===== src/rtl/puzzle_dealer.sv =====
// Puzzle dealer: hands out ROUNDS distinct puzzle-set indices per game, seeding
// the search from a free-running entropy counter and tallying solved rounds.
module puzzle_dealer #(
    parameter int ROUNDS = 10
) (
    input  logic       clk,
    input  logic       rst,
    input  logic       start,
    input  logic       advance,
    input  logic       solved,
    output logic [3:0] index,
    output logic       index_valid,
    output logic [4:0] round,
    output logic [4:0] score,
    output logic       game_over
);

    typedef enum logic [1:0] {IDLE, SEEK, PRESENT, DONE} state_t;

    localparam logic [4:0] LAST_ROUND = 5'(ROUNDS);

    state_t      state_q, state_d;
    logic [3:0]  entropy_q;
    logic [15:0] used_q, used_d;
    logic [3:0]  ptr_q, ptr_d;
    logic [3:0]  index_q, index_d;
    logic [4:0]  round_q, round_d;
    logic [4:0]  score_q, score_d;

    always_ff @(posedge clk) begin
        if (rst) begin
            state_q   <= IDLE;
            entropy_q <= 4'd0;
            used_q    <= 16'd0;
            ptr_q     <= 4'd0;
            index_q   <= 4'd0;
            round_q   <= 5'd0;
            score_q   <= 5'd0;
        end else begin
            state_q   <= state_d;
            entropy_q <= entropy_q + 4'd1;
            used_q    <= used_d;
            ptr_q     <= ptr_d;
            index_q   <= index_d;
            round_q   <= round_d;
            score_q   <= score_d;
        end
    end

    always_comb begin
        state_d = state_q;
        used_d  = used_q;
        ptr_d   = ptr_q;
        index_d = index_q;
        round_d = round_q;
        score_d = score_q;
        // start from any state aborts the game and masks a simultaneous advance
        if (start) begin
            used_d  = 16'd0;
            round_d = 5'd1;
            score_d = 5'd0;
            ptr_d   = entropy_q;
            state_d = SEEK;
        end else begin
            case (state_q)
                SEEK: begin
                    if (used_q[ptr_q]) begin
                        ptr_d = ptr_q + 4'd1;
                    end else begin
                        index_d        = ptr_q;
                        used_d[ptr_q]  = 1'b1;
                        state_d        = PRESENT;
                    end
                end
                PRESENT: begin
                    if (advance) begin
                        score_d = score_q + 5'(solved);
                        if (round_q == LAST_ROUND) begin
                            state_d = DONE;
                        end else begin
                            round_d = round_q + 5'd1;
                            // odd stride keeps successive picks spread over the set
                            ptr_d   = ptr_q + (entropy_q | 4'd1);
                            state_d = SEEK;
                        end
                    end
                end
                default: begin
                end
            endcase
        end
    end

    assign index       = index_q;
    assign index_valid = (state_q == PRESENT);
    assign round       = round_q;
    assign score       = score_q;
    assign game_over   = (state_q == DONE);

endmodule


===== config.mk =====
export PLATFORM = ihp-sg13g2
export DESIGN_NAME = puzzle_dealer
export DESIGN_NICKNAME = d
export VERILOG_FILES = /design/src/rtl/puzzle_dealer.sv
export SDC_FILE = /design/constraint.sdc
export NUM_CORES = 1
export LEC_CHECK = 0
export CORE_UTILIZATION = 47
export CTS_BUF_LIST = sg13g2_buf_4
export CTS_CLUSTER_DIAMETER = 150
export DETAILED_ROUTE_END_ITERATION = 8
export DONT_BUFFER_PORTS = 1
export SETUP_SLACK_MARGIN = 0.05
export SYNTH_ARGS = -nofsm -noshare
export SYNTH_HDL_FRONTEND = slang
export SYNTH_SLANG_ARGS = --single-unit

===== constraint.sdc =====
create_clock -name clk -period 1.4 [get_ports clk]
set_input_delay 0.07 -clock clk [delete_from_list [all_inputs] [get_ports clk]]
set_output_delay 0.07 -clock clk [all_outputs]
set_load 0.05 [all_outputs]

===== ihp-sg13g2_excerpts/config.mk =====
# Excerpt of ihp-sg13g2/config.mk
# The design's config.mk overrides what is set with ?=.
export DONT_USE_CELLS += \
sg13g2_lgcp_1 \
sg13g2_sighold \
sg13g2_slgcp_1 \
sg13g2_dfrbp_2
export CORE_MARGIN ?= 17.5
export PLACE_DENSITY ?= 0.65
export MIN_ROUTING_LAYER    ?= Metal2
export MAX_ROUTING_LAYER    ?= Metal5

===== ihp-sg13g2_excerpts/tech.lef =====
# Excerpt of ihp-sg13g2/lef/sg13g2_tech.lef
LAYER Metal1
  TYPE ROUTING ;
  DIRECTION HORIZONTAL ;
  PITCH 0.42 ;
  WIDTH 0.16 ;
END Metal1
LAYER Metal2
  TYPE ROUTING ;
  DIRECTION VERTICAL ;
  PITCH 0.48 ;
  WIDTH 0.20 ;
END Metal2
LAYER Metal3
  TYPE ROUTING ;
  DIRECTION HORIZONTAL ;
  PITCH 0.42 ;
  WIDTH 0.20 ;
END Metal3
LAYER Metal4
  TYPE ROUTING ;
  DIRECTION VERTICAL ;
  PITCH 0.48 ;
  WIDTH 0.20 ;
END Metal4
LAYER Metal5
  TYPE ROUTING ;
  DIRECTION HORIZONTAL ;
  PITCH 0.42 ;
  WIDTH 0.20 ;
END Metal5
# Excerpt of ihp-sg13g2/lef/sg13g2_stdcell.lef
SITE CoreSite
  CLASS CORE ;
  SIZE 0.48 BY 3.78 ;
END CoreSite

===== ihp-sg13g2_excerpts/setRC.tcl =====
# Excerpt of ihp-sg13g2/setRC.tcl
# kohm/um and pF/um, for estimates until the routed wires are extracted.
set_layer_rc -layer Metal2 -resistance 2.53519E-03 -capacitance 1.69121E-04
set_layer_rc -layer Metal3 -resistance 1.54329E-03 -capacitance 1.82832E-04
set_layer_rc -layer Metal4 -resistance 6.31424E-04 -capacitance 1.66454E-04
set_layer_rc -layer Metal5 -resistance 6.84051E-04 -capacitance 8.57431E-05
set_wire_rc -signal -resistance 2.07259E-03 -capacitance 1.73072E-04
set_wire_rc -clock -resistance 2.48603E-03 -capacitance 1.44812E-04

===== ihp-sg13g2_excerpts/cells.lib =====
/* An excerpt, not the whole library; the values are those that the flow read. Cells: for some kinds
   of gate, the type with the most instances after synthesis of run 1. Some cells of the worst setup
   path after synthesis of run 1 are included. Delay tables are given for some arcs of that path.
   Further tables are examples, with their first few index points only. Everything else is left out.
   */
/* ihp-sg13g2/lib/sg13g2_stdcell_typ_1p20V_25C.lib */
library (sg13g2_stdcell_typ_1p20V_25C) {
  delay_model : table_lookup;
  capacitive_load_unit (1,pf);
  leakage_power_unit : "1pW";
  time_unit : "1ns";
  voltage_unit : "1V";
  nom_temperature : 25;
  nom_voltage : 1.2;
  operating_conditions (sg13g2_stdcell_typ_1p20V_25C) {
    process : 1;
    temperature : 25;
    voltage : 1.2;
  }
  power_lut_template (POWER_7x7ds1) {
    variable_1 : input_transition_time;
    variable_2 : total_output_net_capacitance;
  }
  lu_table_template (TIMING_DELAY_7x7ds1) {
    variable_1 : input_net_transition;
    variable_2 : total_output_net_capacitance;
  }
  power_lut_template (passive_POWER_7x1ds1) {
    variable_1 : input_transition_time;
  }
  cell (sg13g2_a21oi_1) {
    area : 9.072;
    cell_leakage_power : 114.477;
    pin (Y) {
      direction : "output";
      function : "!((A1*A2)+B1)";
    }
    pin (A1) {
      direction : "input";
      capacitance : 0.00301392;
      rise_capacitance : 0.00298592;
      fall_capacitance : 0.00304192;
    }
    pin (A2) {
      direction : "input";
      capacitance : 0.00304949;
      rise_capacitance : 0.00309582;
      fall_capacitance : 0.00300316;
    }
    pin (B1) {
      direction : "input";
      capacitance : 0.00287829;
      rise_capacitance : 0.0029488;
      fall_capacitance : 0.00280779;
    }
  }
  cell (sg13g2_and2_1) {
    area : 9.072;
    cell_leakage_power : 137.61;
    pin (X) {
      direction : "output";
      function : "(A*B)";
    }
    pin (A) {
      direction : "input";
      capacitance : 0.00254256;
      rise_capacitance : 0.00254437;
      fall_capacitance : 0.00254074;
    }
    pin (B) {
      direction : "input";
      capacitance : 0.00253612;
      rise_capacitance : 0.0025895;
      fall_capacitance : 0.00248274;
    }
  }
  cell (sg13g2_dfrbpq_1) {
    area : 48.9888;
    cell_leakage_power : 510.516;
    pin (Q) {
      direction : "output";
      function : "IQ";
      timing () {
        related_pin : "CLK";
        timing_sense : non_unate;
        timing_type : rising_edge;
        cell_rise (TIMING_DELAY_7x7ds1) {
          index_1 ("0.0186, 0.0966, 0.174, 0.3294, 0.6408, 1.263, 2.5074");
          index_2 ("0.001, 0.0234, 0.039, 0.0648, 0.108, 0.18, 0.3");
          values ( \
            "0.156312, 0.221556, 0.264872, 0.336742, 0.456284, 0.655461, 0.98727", \
            "0.193883, 0.259702, 0.303134, 0.374646, 0.494267, 0.693571, 1.02603", \
            "0.219552, 0.28525, 0.328671, 0.400172, 0.519756, 0.718981, 1.05283", \
            "0.258003, 0.323679, 0.367198, 0.438686, 0.558207, 0.75734, 1.0894", \
            "0.313349, 0.378983, 0.422406, 0.494019, 0.613563, 0.812697, 1.14462", \
            "0.389671, 0.455303, 0.498808, 0.570266, 0.689911, 0.889149, 1.22102", \
            "0.492522, 0.55849, 0.601935, 0.673454, 0.793027, 0.992345, 1.32417" \
          );
        }
      }
    }
    pin (CLK) {
      direction : "input";
      capacitance : 0.00276968;
      rise_capacitance : 0.00296935;
      fall_capacitance : 0.00253673;
      internal_power () {
        rise_power (passive_POWER_7x1ds1) {
          index_1 ("0.0186, 0.0966, 0.174");
          values ( \
            "0.0110468, 0.0106605, 0.0106869" \
          );
        }
      }
    }
    pin (D) {
      direction : "input";
      capacitance : 0.00141962;
      rise_capacitance : 0.00140953;
      fall_capacitance : 0.00142972;
    }
    pin (RESET_B) {
      direction : "input";
      capacitance : 0.00508666;
      rise_capacitance : 0.00509659;
      fall_capacitance : 0.00507838;
    }
    ff (IQ,IQN) {
      clear : "RESET_B'";
      clocked_on : "CLK";
      next_state : "D";
    }
  }
  cell (sg13g2_nand2_1) {
    area : 7.2576;
    cell_leakage_power : 81.2456;
    pin (Y) {
      direction : "output";
      function : "!(A*B)";
    }
    pin (A) {
      direction : "input";
      capacitance : 0.00288593;
      rise_capacitance : 0.00292764;
      fall_capacitance : 0.00284422;
    }
    pin (B) {
      direction : "input";
      capacitance : 0.00297812;
      rise_capacitance : 0.00309603;
      fall_capacitance : 0.0028602;
    }
  }
  cell (sg13g2_nor2_1) {
    area : 7.2576;
    cell_leakage_power : 82.9235;
    pin (Y) {
      direction : "output";
      function : "!(A+B)";
      internal_power () {
        related_pin : "B";
        rise_power (POWER_7x7ds1) {
          index_1 ("0.0186, 0.0966, 0.174");
          index_2 ("0.001, 0.0234, 0.039");
          values ( \
            "0.00214703, 0.00254861, 0.00255102", \
            "0.00206685, 0.00230515, 0.00233929", \
            "0.00221496, 0.00228389, 0.00230219" \
          );
        }
      }
    }
    pin (A) {
      direction : "input";
      capacitance : 0.00304068;
      rise_capacitance : 0.00301218;
      fall_capacitance : 0.00306918;
    }
    pin (B) {
      direction : "input";
      capacitance : 0.00291906;
      rise_capacitance : 0.00299277;
      fall_capacitance : 0.00284534;
    }
  }
  cell (sg13g2_or3_1) {
    area : 12.7008;
    pin (X) {
      direction : "output";
      function : "(A+B+C)";
      timing () {
        related_pin : "C";
        timing_sense : positive_unate;
        timing_type : combinational;
        cell_fall (TIMING_DELAY_7x7ds1) {
          index_1 ("0.0186, 0.0966, 0.174, 0.3294, 0.6408, 1.263, 2.5074");
          index_2 ("0.001, 0.0234, 0.039, 0.0648, 0.108, 0.18, 0.3");
          values ( \
            "0.11264, 0.18736, 0.225768, 0.284654, 0.381402, 0.541525, 0.807811", \
            "0.141305, 0.216676, 0.254781, 0.314059, 0.410709, 0.570823, 0.837259", \
            "0.164365, 0.241043, 0.27962, 0.339115, 0.436031, 0.596188, 0.862563", \
            "0.199386, 0.278259, 0.316905, 0.37684, 0.474305, 0.634851, 0.901166", \
            "0.247848, 0.333104, 0.372336, 0.432446, 0.529649, 0.690653, 0.957826", \
            "0.310212, 0.407046, 0.448191, 0.509213, 0.606431, 0.766258, 1.0334", \
            "0.393843, 0.510343, 0.555991, 0.619816, 0.718433, 0.879112, 1.14576" \
          );
        }
      }
    }
    pin (A) {
      direction : "input";
      capacitance : 0.00259423;
      rise_capacitance : 0.00260481;
      fall_capacitance : 0.00258366;
    }
    pin (B) {
      direction : "input";
      capacitance : 0.00252763;
      rise_capacitance : 0.00256438;
      fall_capacitance : 0.00249088;
    }
    pin (C) {
      direction : "input";
      capacitance : 0.00240308;
      rise_capacitance : 0.00249939;
      fall_capacitance : 0.00230678;
    }
  }
}

Use of the excerpt's cells after synthesis of run 1
{ "synth_cell_usage": {"columns": ["cell_type", "n", "area_um2"], "rows": [
  ["dfrbpq_1", 40, 1959.6],
  ["nor2_1", 36, 261.3],
  ["a21oi_1", 28, 254.0],
  ["nand2_1", 14, 101.6],
  ["and2_1", 12, 108.9],
  ["or3_1", 2, 25.4],
  ["types not in the excerpt (29)", 98, 1222.9],
  ["all cells", 230, 3933.6]
]} }

Slew, load and delay along the worst setup path after synthesis of run 1
OpenSTA, ideal clock, no wires.
{ "synth_path_start": {"kind": "reg2reg", "launch_clock_arrival_ns": 0.0000} }
{ "synth_path_arcs": {"columns": ["cell_type", "arc", "edges", "in_slew_ns", "output_load_pF", "arc_delay_ns"], "rows": [
  ["dfrbpq_1", "CLK to Q", "rise to rise", 0.0000, 0.0272, 0.2229],
  ["buf_16", "A to X", "rise to rise", 0.1182, 0.0415, 0.1086],
  ["mux4_1", "S0 to X", "rise to fall", 0.0288, 0.0028, 0.2067],
  ["mux2_1", "A1 to X", "fall to fall", 0.0380, 0.0023, 0.1093],
  ["or3_1", "C to X", "fall to fall", 0.0337, 0.0036, 0.1267],
  ["buf_4", "A to X", "fall to fall", 0.0360, 0.0195, 0.0837],
  ["a21oi_2", "A2 to Y", "fall to rise", 0.0304, 0.0215, 0.1158],
  ["nand2b_1", "A_N to Y", "rise to rise", 0.1233, 0.0031, 0.0989],
  ["a21oi_1", "A2 to Y", "rise to fall", 0.0554, 0.0014, 0.0592]
]} }
{ "synth_path_end": {"t_arrival_ns": 1.1318, "t_required_ns": 1.2740, "slack_ns": 0.1422} }

==> results of run 1 <==
kinds of logic after synthesis:
kind of cell	Yosys count	synth area share (%)
AND/OR/NAND/NOR	102	22.60
AO/OA/AOI/OAI	45	11.48
flip-flops	40	49.82
buffers and inverters	21	5.812
XOR/XNOR	12	4.428
multiplexers	9	5.673
other	1	0.1845
metal layers:
layer	global-route usage, %	share of wire (%)	vias to the layer above
Metal1	-	-	921
Metal2	15.11	54	729
Metal3	9.054	44	26
Metal4	0	1.6	2
Metal5	0	0.38	-
worst max-delay path, stage by stage (launching register included):
cell and delay [ns]:
dfrbpq_2 0.22, mux4_1 0.24, mux2_1 0.12, or3_1 0.22
nand3_1 0.11, a221oi_1 0.12, nor3_2 0.15
state kept, by name (all words and copies together), names as in the netlist:
name / count
entropy_q: 4
index: 4
ptr_q: 4
round: 5
score: 5
state_q: 2
used_q: 16
per-stage QoR:
stage | total power [W] | cells | hold slack [ns]
floorplan | 0.001770 | 269 | 0.1287
global placement | 0.001785 | 280 | 0.1295
detailed placement | 0.001784 | 280 | 0.1311
CTS | 0.002278 | 297 | 0.004911
global route | 0.002354 | 299 | 0.008062
finish | 0.002267 | 299 | 0.01258
cell type report:
type                            instances  area, sq um  share of cell area (%)
Tie cell                               40        290.3                   6.421
Sequential cell                        40         1965                   43.46
Inverter                                7        38.10                  0.8427
Timing Repair Buffer                   35        335.7                   7.424
Multi-Input combinational cell        168         1762                   38.96
Clock buffer                            9        130.6                   2.889
path summary, 6_finish.rpt:
path / end / from / slack (ns)
max reg2reg: ptr_q[2] / ptr_q[0] / 0.08
max: ptr_q[2] / ptr_q[0] / 0.08
min reg2reg: used_q[6] / used_q[6] / 0.29
min: ptr_q[3] / start / 0.01
report_power, final:
group | switching (W) | internal, W
Clock | 0.000240 | 0.000235
Combinational | 0.000102 | 0.0000907
Sequential | 0.0000228 | 0.00158
Total | 0.000365 | 0.00190
timing repair:
item,4_1_cts,5_1_grt
endpoints found under the setup margin,9,22
gates resized for setup,2,8
pin swaps,0,11
endpoints found under the hold margin,13,0
setup buffers,0,2
hold buffers,8,0
placed cells by master (no fill, tap or decap), types with 8 or more instances in the layout:
master and n:
tiehi 40, dfrbpq_1 37, nand2_1 14, nand3_1 8
xor2_1 8, a21oi_1 26, dlygate4sd3_1 8, buf_4 9
buf_1 22, and2_1 11, nor2_1 35
==> flow_summary.ini, run 1 <==
[placement]
place_area_sq_um = 4213
place_hpwl_um = 4662
place.gp.congestion = 0.4455
portBuffers = 0
preCtsSetupSlack_ns = -0.001693

[job]
maxCapViolations = 0

[sta]
finalHoldViolCount = 0
skew_ns = 0.003813
slew-limit-headroom_pct = 88.03
fmax_ghz = 0.7587
finalCritPeriodShare_pct = 94.14
setup_slack_ns = 0.08198
setup_viol_count_final = 0
setup_tns_ns = 0
rsz0062_at_grt = true
drv_slew = 0
period_needed_ns = 1.318
worstMarginPinSlew_ns = 0.3002
drv_fanout = 0

[global_routing]
overflow = 0
grt_pass1_wl_um = 10270
antenna_found_initial = 0
grt_start_max_net_pins = 13
grt_pass1_vias = 1722
track_usage_pct = 5.862

[layout]
nets = 306
post-route-util_pct = 57.03
syn_to_final_growth_pct = 14.94
n_antenna_cell = 0
fillers = 446
layout-drive-gt1-share_pct = 9.365
finalInstanceArea_sq_um = 4521

[clocking]
numCtsBuffers = 9
clk_pin_slew_ns = 0.04
root_buffer = buf_4
cts_tree = done
cts_sinks = 40
h-tree-depth = 3
clk_latency_ns = 0.22
clock_path_buffers = 2

[floorplan]
pin_count = 21
die-area_sq_um = 16000
row_count = 23
tapCellCount = 0
die_y_um = 126.5
start_util_pct = 49.61
die_w_um = 126.5
coreArea_sq_um = 7929

[synth]
synth_common_cells = 40 x dfrbpq_1, 36 x nor2_1, 28 x a21oi_1, 14 x nand2_1, 12 x and2_1
yosys.cell_types.count = 35
post-synth-top-count-cell = dfrbpq_1
syn_area_sq_um = 3934
synth_area_leaders = dfrbpq_1 50%, nor2_1 6.6%, a21oi_1 6.5%
synth_cells = 230
synth.avg_cell_area_sq_um = 17.10
synth_ff_type = dfrbpq_1
yosysTopAreaCell = dfrbpq_1
ys_warn_count = 1
synth_top_area_share_pct = 49.82
ys_ff_latch = 40
yosysSeqAreaShare_pct = 49.82

[drt]
drc = 0
finalWirelength_um = 6248
dr.pass1.iters = 4
wl_metal4_um = 103
drt_iter0_drc = 92
metal2_length_um = 3381
wl_metal3_um = 2739
ant_nets = 0
vias = 1678
wire_per_inst_um = 20.90
vias_per_cell = 5.612

[min_path]
holdPathStages = 2
hold_path_class = in -> reg

[power]
p_leak_nw = 227.3
powerDensity_nw_per_um2 = 501.3
max-vdd-ir-drop_mv = 4.106

[run_status]
run_status = complete, no violations

[worst_setup_path]
crit_path_start_kind = register
rr_worst_depth = 6
path_max_fanout = 6
cp.arrival_ns = 1.40
required_ns = 1.48
cp-end-kind = register
path_class = reg -> reg
No activity file was read; power rests on OpenSTA's default activity.
==> run 2, diff against run 1 <==
- RECOVER_POWER: default -> 50
- SLEW_MARGIN: default -> 20
- clock period: 1.4 -> 1.3 ns (I/O delays scaled with it)
==> flow_summary.ini, run 2 (synthesized netlist as in run 1, its figures left out) <==
[layout]
post-route-util_pct = 57.71
final_common_cell = tiehi
nets = 310
syn_to_final_growth_pct = 16.33
fin_cells = 310
largest_register = used_q
mostFrequentLayoutCells = 40 x tiehi, 38 x dfrbpq_1, 34 x nor2_1
largest_reg_flops = 16
n_antenna_cell = 0
layout-drive-gt1-share_pct = 8.710

[clocking]
clock_path_buffers = 2
h-tree-depth = 3
root_buffer = buf_4
cts_sinks = 40
clk_latency_ns = 0.23
cts_tree = done
clk_pin_slew_ns = 0.05
numCtsBuffers = 9

[floorplan]
start_util_pct = 49.61
pin_count = 21
row_count = 23
coreArea_sq_um = 7929
die_w_um = 126.5
die_y_um = 126.5
tapCellCount = 0
die-area_sq_um = 16000

[global_routing]
grtUsagemetal4_pct = 0.1781
metal2_usage_pct = 15.11
top_usage_layer = Metal2
grt_start_max_net_pins = 17
grt_pass1_vias = 1765
overflow = 0
track_usage_pct = 6.067
antenna_found_initial = 0
grtUsagemetal3_pct = 9.640
grt_pass1_wl_um = 10650

[worst_setup_path]
cp.arrival_ns = 1.43
crit_path_start_kind = register
crit_family = multiplexers
critPathBufInv = 0
path_max_fanout = 8
critPathMostFrequentCell = a21oi_2
required_ns = 1.40
cp-end-kind = register
slowest_delay_ns = 0.25
path_class = reg -> reg
cp_cell_sequence = mux4_1, mux2_1, or3_2, a21oi_2, nand2b_1, a21oi_2
worst_path_max_delay_cell = mux4_1

[drt]
vias = 1708
drt_iter0_drc = 59
wire_per_inst_um = 21.64
finalWirelength_um = 6707
drc = 0
vias_per_cell = 5.510
ant_nets = 0
dr.pass1.iters = 4

[power]
powerDensity_nw_per_um2 = 545.7
cellInternalPower_w = 0.002066
p_sw_w = 0.0004313
p_clk_share_pct = 22.5
swShare_pct = 17.27
max-vdd-ir-drop_mv = 4.157
seqPwrFrac_pct = 68.9
comb_power_share_pct = 8.6
p_leak_nw = 224.8

[run_status]
violations = max-fanout violations, negative setup slack
run_status = finished with violations

[placement]
portBuffers = 0
place_hpwl_um = 4800
dpl.cell_count = 283
preCtsSetupSlack_ns = -0.03775
place.gp.congestion = 0.4428

[sta]
period_needed_ns = 1.332
setup_slack_ns = -0.03220
setup_viol_count_final = 13
skew_ns = 0.006955
finalHoldViolCount = 0
drv_slew = 0
rsz0062_at_grt = true
worstMarginPinSlew_ns = 0.3016
fmax_ghz = 0.7506
slew-limit-headroom_pct = 87.97
finalCritPeriodShare_pct = 102.5
whs_ns = 0.01608
drv_fanout = 1

[min_path]
hold_path_class = in -> reg

[job]
maxCapViolations = 0
[run 2: cell count changes in the layout (fill, tap and decap cells not counted), sizes merged]
cell	delta
buf	+5
inv	+7
dlygate4sd3	-1
[run 2: routing by layer]
metal / vias up / wire length, um
Metal1: 933 / -
Metal4: 0 / 181
Metal2: 742 / 3625
Metal3: 33 / 2900
Metal5: - / 0
[run 2: timing repair]
action | CTS | global route
setup endpoints to repair | 26 | 30
endpoints found under the hold margin | 13 | 10
setup buffers | 1 | 3
pin swaps | 9 | 5
gates resized for setup | 3 | 5
hold buffers | 5 | 2
[run 2: cell type report]
cell class	instances	area [sq um]
clock buffers	9	130.6
clock inverters	7	38.10
fillers	446	3353
inverters	7	38.10
multi-input cells	168	1756
flip-flops and latches	40	1963
tie cells	40	290.3
repair buffers	39	359.3
[run 2: power groups by stage]
stage	logic (W)	registers, W	clock network (W)
after floorplan	0.000171	0.00174	0
after global placement	0.000185	0.00174	0
after detailed placement	0.000186	0.00174	0
after CTS	0.000200	0.00172	0.000581
after global routing	0.000238	0.00172	0.000639
final	0.000214	0.00172	0.000562
[run 2: path summary, 6_finish.rpt]
check                    to  slack [ns]  cells past startpoint  startpoint
setup / recovery   index[2]       -0.03                      6    ptr_q[0]
hold / removal     ptr_q[2]        0.02                      2       start
setup reg to reg   index[2]       -0.03                      6    ptr_q[0]
hold reg to reg   used_q[4]        0.29                      2   used_q[4]
[run 2: per-stage QoR]
| step | cell area (sq um) | TNS (ns) | power (W) |
|---|---|---|---|
| 3_3_place_gp | 4242 | 0 | 0.001925 |
| 2_1_floorplan | 4218 | 0 | 0.001906 |
| 3_5_place_dp | 4242 | -0.2691 | 0.001927 |
| 6_report | 4576 | -0.2049 | 0.002497 |
| 4_1_cts | 4507 | -0.01328 | 0.002501 |
| 5_1_grt | 4576 | -2.468 | 0.002597 |
==> run 3, diff against run 2 <==
--- a/config.mk
+++ b/config.mk
@@ -6,9 +6,10 @@
 export NUM_CORES = 1
 export LEC_CHECK = 0
-export CORE_UTILIZATION = 47
+export CORE_UTILIZATION = 63
 export CTS_BUF_LIST = sg13g2_buf_4
 export CTS_CLUSTER_DIAMETER = 150
 export DETAILED_ROUTE_END_ITERATION = 8
 export DONT_BUFFER_PORTS = 1
+export PLACE_DENSITY = 0.82
 export RECOVER_POWER = 50
 export SETUP_SLACK_MARGIN = 0.05
==> constraint.sdc (replaced) <==
create_clock -name clk -period 1.3 [get_ports clk]
set_input_delay 0 -clock clk [delete_from_list [all_inputs] [get_ports clk]]
set_output_delay 0 -clock clk [all_outputs]
set_load 0.05 [all_outputs]
==> flow_summary.ini, run 3 (synthesized netlist as in run 1, its figures left out) <==
[floorplan]
tapCellCount = 0
start_util_pct = 66.10
pin_count = 21
coreArea_sq_um = 5951
row_count = 20
die-area_sq_um = 13000
die_y_um = 114.0
die_w_um = 114.0

[sta]
drv_fanout = 0
whs_ns = -0.1796
finalHoldViolCount = 8
finalCritPeriodShare_pct = 100.0
slew-limit-headroom_pct = 87.98
rsz0062_at_grt = true
setup_viol_count_final = 0
fmax_ghz = 0.7692
setup_slack_ns = -0.0000007772
period_needed_ns = 1.300
drv_slew = 0
skew_ns = 0.009180
worstMarginPinSlew_ns = 0.3014

[layout]
fillers = 256
register_area_sq_um = 1965
multi_input_area_sq_um = 1805
largest_register = used_q
final_common_cell = tiehi
mostFrequentLayoutCells = 40 x tiehi, 37 x dfrbpq_1, 32 x buf_1
layout-drive-gt1-share_pct = 12.58
largest_reg_flops = 16
nets = 318
n_antenna_cell = 0
syn_to_final_growth_pct = 19.70

[power]
powerDensity_nw_per_um2 = 531.5
p_leak_nw = 101.9
power.total_w = 0.002503
max-vdd-ir-drop_mv = 4.467

[worst_setup_path]
crit_path_end = used_q[8]
cp_cell_sequence = buf_1, buf_2, mux4_1, nand3b_1, buf_1, buf_2, nor2_2, a21oi_2, nor2_2
critPathBufInv = 4
worst_path_max_delay_cell = dfrbpq_2
r2r_start = ptr_q[0]
slowest_delay_ns = 0.23
crit_path_start_kind = register
crit_cells = 9
path_max_fanout = 4
reg2reg_to = used_q[8]
r2r_slack_ns = -0.0000008
cp.arrival_ns = 1.41
required_ns = 1.41
path_class = reg -> reg
cp-startpoint = ptr_q[0]
crit_family = buffers and inverters
cp-end-kind = register
rr_worst_depth = 9

[drt]
vias_per_cell = 5.619
wl_metal3_um = 2694
drt_iter0_drc = 109
wire_per_inst_um = 21.19
vias = 1787
finalWirelength_um = 6738
dr.pass1.iters = 4
ant_nets = 0
drc = 0
metal2_length_um = 3858
wl_metal4_um = 166

[clocking]
cts_tree = done
clock_path_buffers = 2
clk_latency_ns = 0.23
numCtsBuffers = 9
clk_pin_slew_ns = 0.04
root_buffer = buf_4
h-tree-depth = 3
cts_sinks = 40

[run_status]
violations = negative hold slack, negative setup slack
run_status = finished with violations

[placement]
place.gp.congestion = 0.4355
portBuffers = 0
place_hpwl_um = 4722

[global_routing]
overflow = 0
grt_start_max_net_pins = 17
track_usage_pct = 7.459
antenna_found_initial = 0
grt_pass1_vias = 1696
grt_pass1_wl_um = 10380

[job]
maxCapViolations = 0

[min_path]
hold_path_class = in -> reg
## run 3: what timing repair did
item                       4_1_cts  5_1_grt
pin swaps                        5       15
hold buffers                     9        1
hold endpoints to repair        16        9
gates resized for setup          5       16
setup buffers                    4        6
setup endpoints to repair       25       28
## run 3: where the power goes
part	total, W	internal [W]	switching [W]
clock network	0.000558	0.000270	0.000288
registers	0.00172	0.00170	0.0000264
logic	0.000223	0.000104	0.000119
## run 3: worst min-delay path by stage
stage	from	to	slack, ns	cells after the start
after floorplan	rst	ptr_q[2]	0.06	1
after global placement	rst	index[2]	0.06	1
after detailed placement	rst	index[1]	0.06	1
after CTS	rst	index[0]	-0.19	1
after global routing	rst	index[0]	-0.20	1
final	rst	index[1]	-0.18	1
## run 3: through the flow
step                worst slack, ns  utilization, %  cell area, sq um  setup TNS, ns  cells
finish                -0.0000007772           79.12              4708              0    318
CTS                         0.01633           77.29              4600              0    313
detailed placement         -0.03444           71.31              4244        -0.1817    284
floorplan                   0.08761               -              4218              0    269
global route                -0.1106           79.12              4708         -1.493    318
global placement            0.02398           71.31              4244              0    284
## run 3: per-layer routing
layer,vias to the layer above,track usage (%),share of wire [%]
Metal5,-,0,0.27
Metal2,789,20.62,57
Metal4,5,0,2.5
Metal3,47,10.46,40
Metal1,946,-,-
## run 3: layout make-up
cell class / count / area share (%)
tie cells: 40 / 6.166
flip-flops and latches: 40 / 41.73
inverters: 7 / 0.8092
clock buffers: 9 / 2.775
multi-input cells: 168 / 38.34
clock inverters: 7 / 0.8092
repair buffers: 47 / 9.364
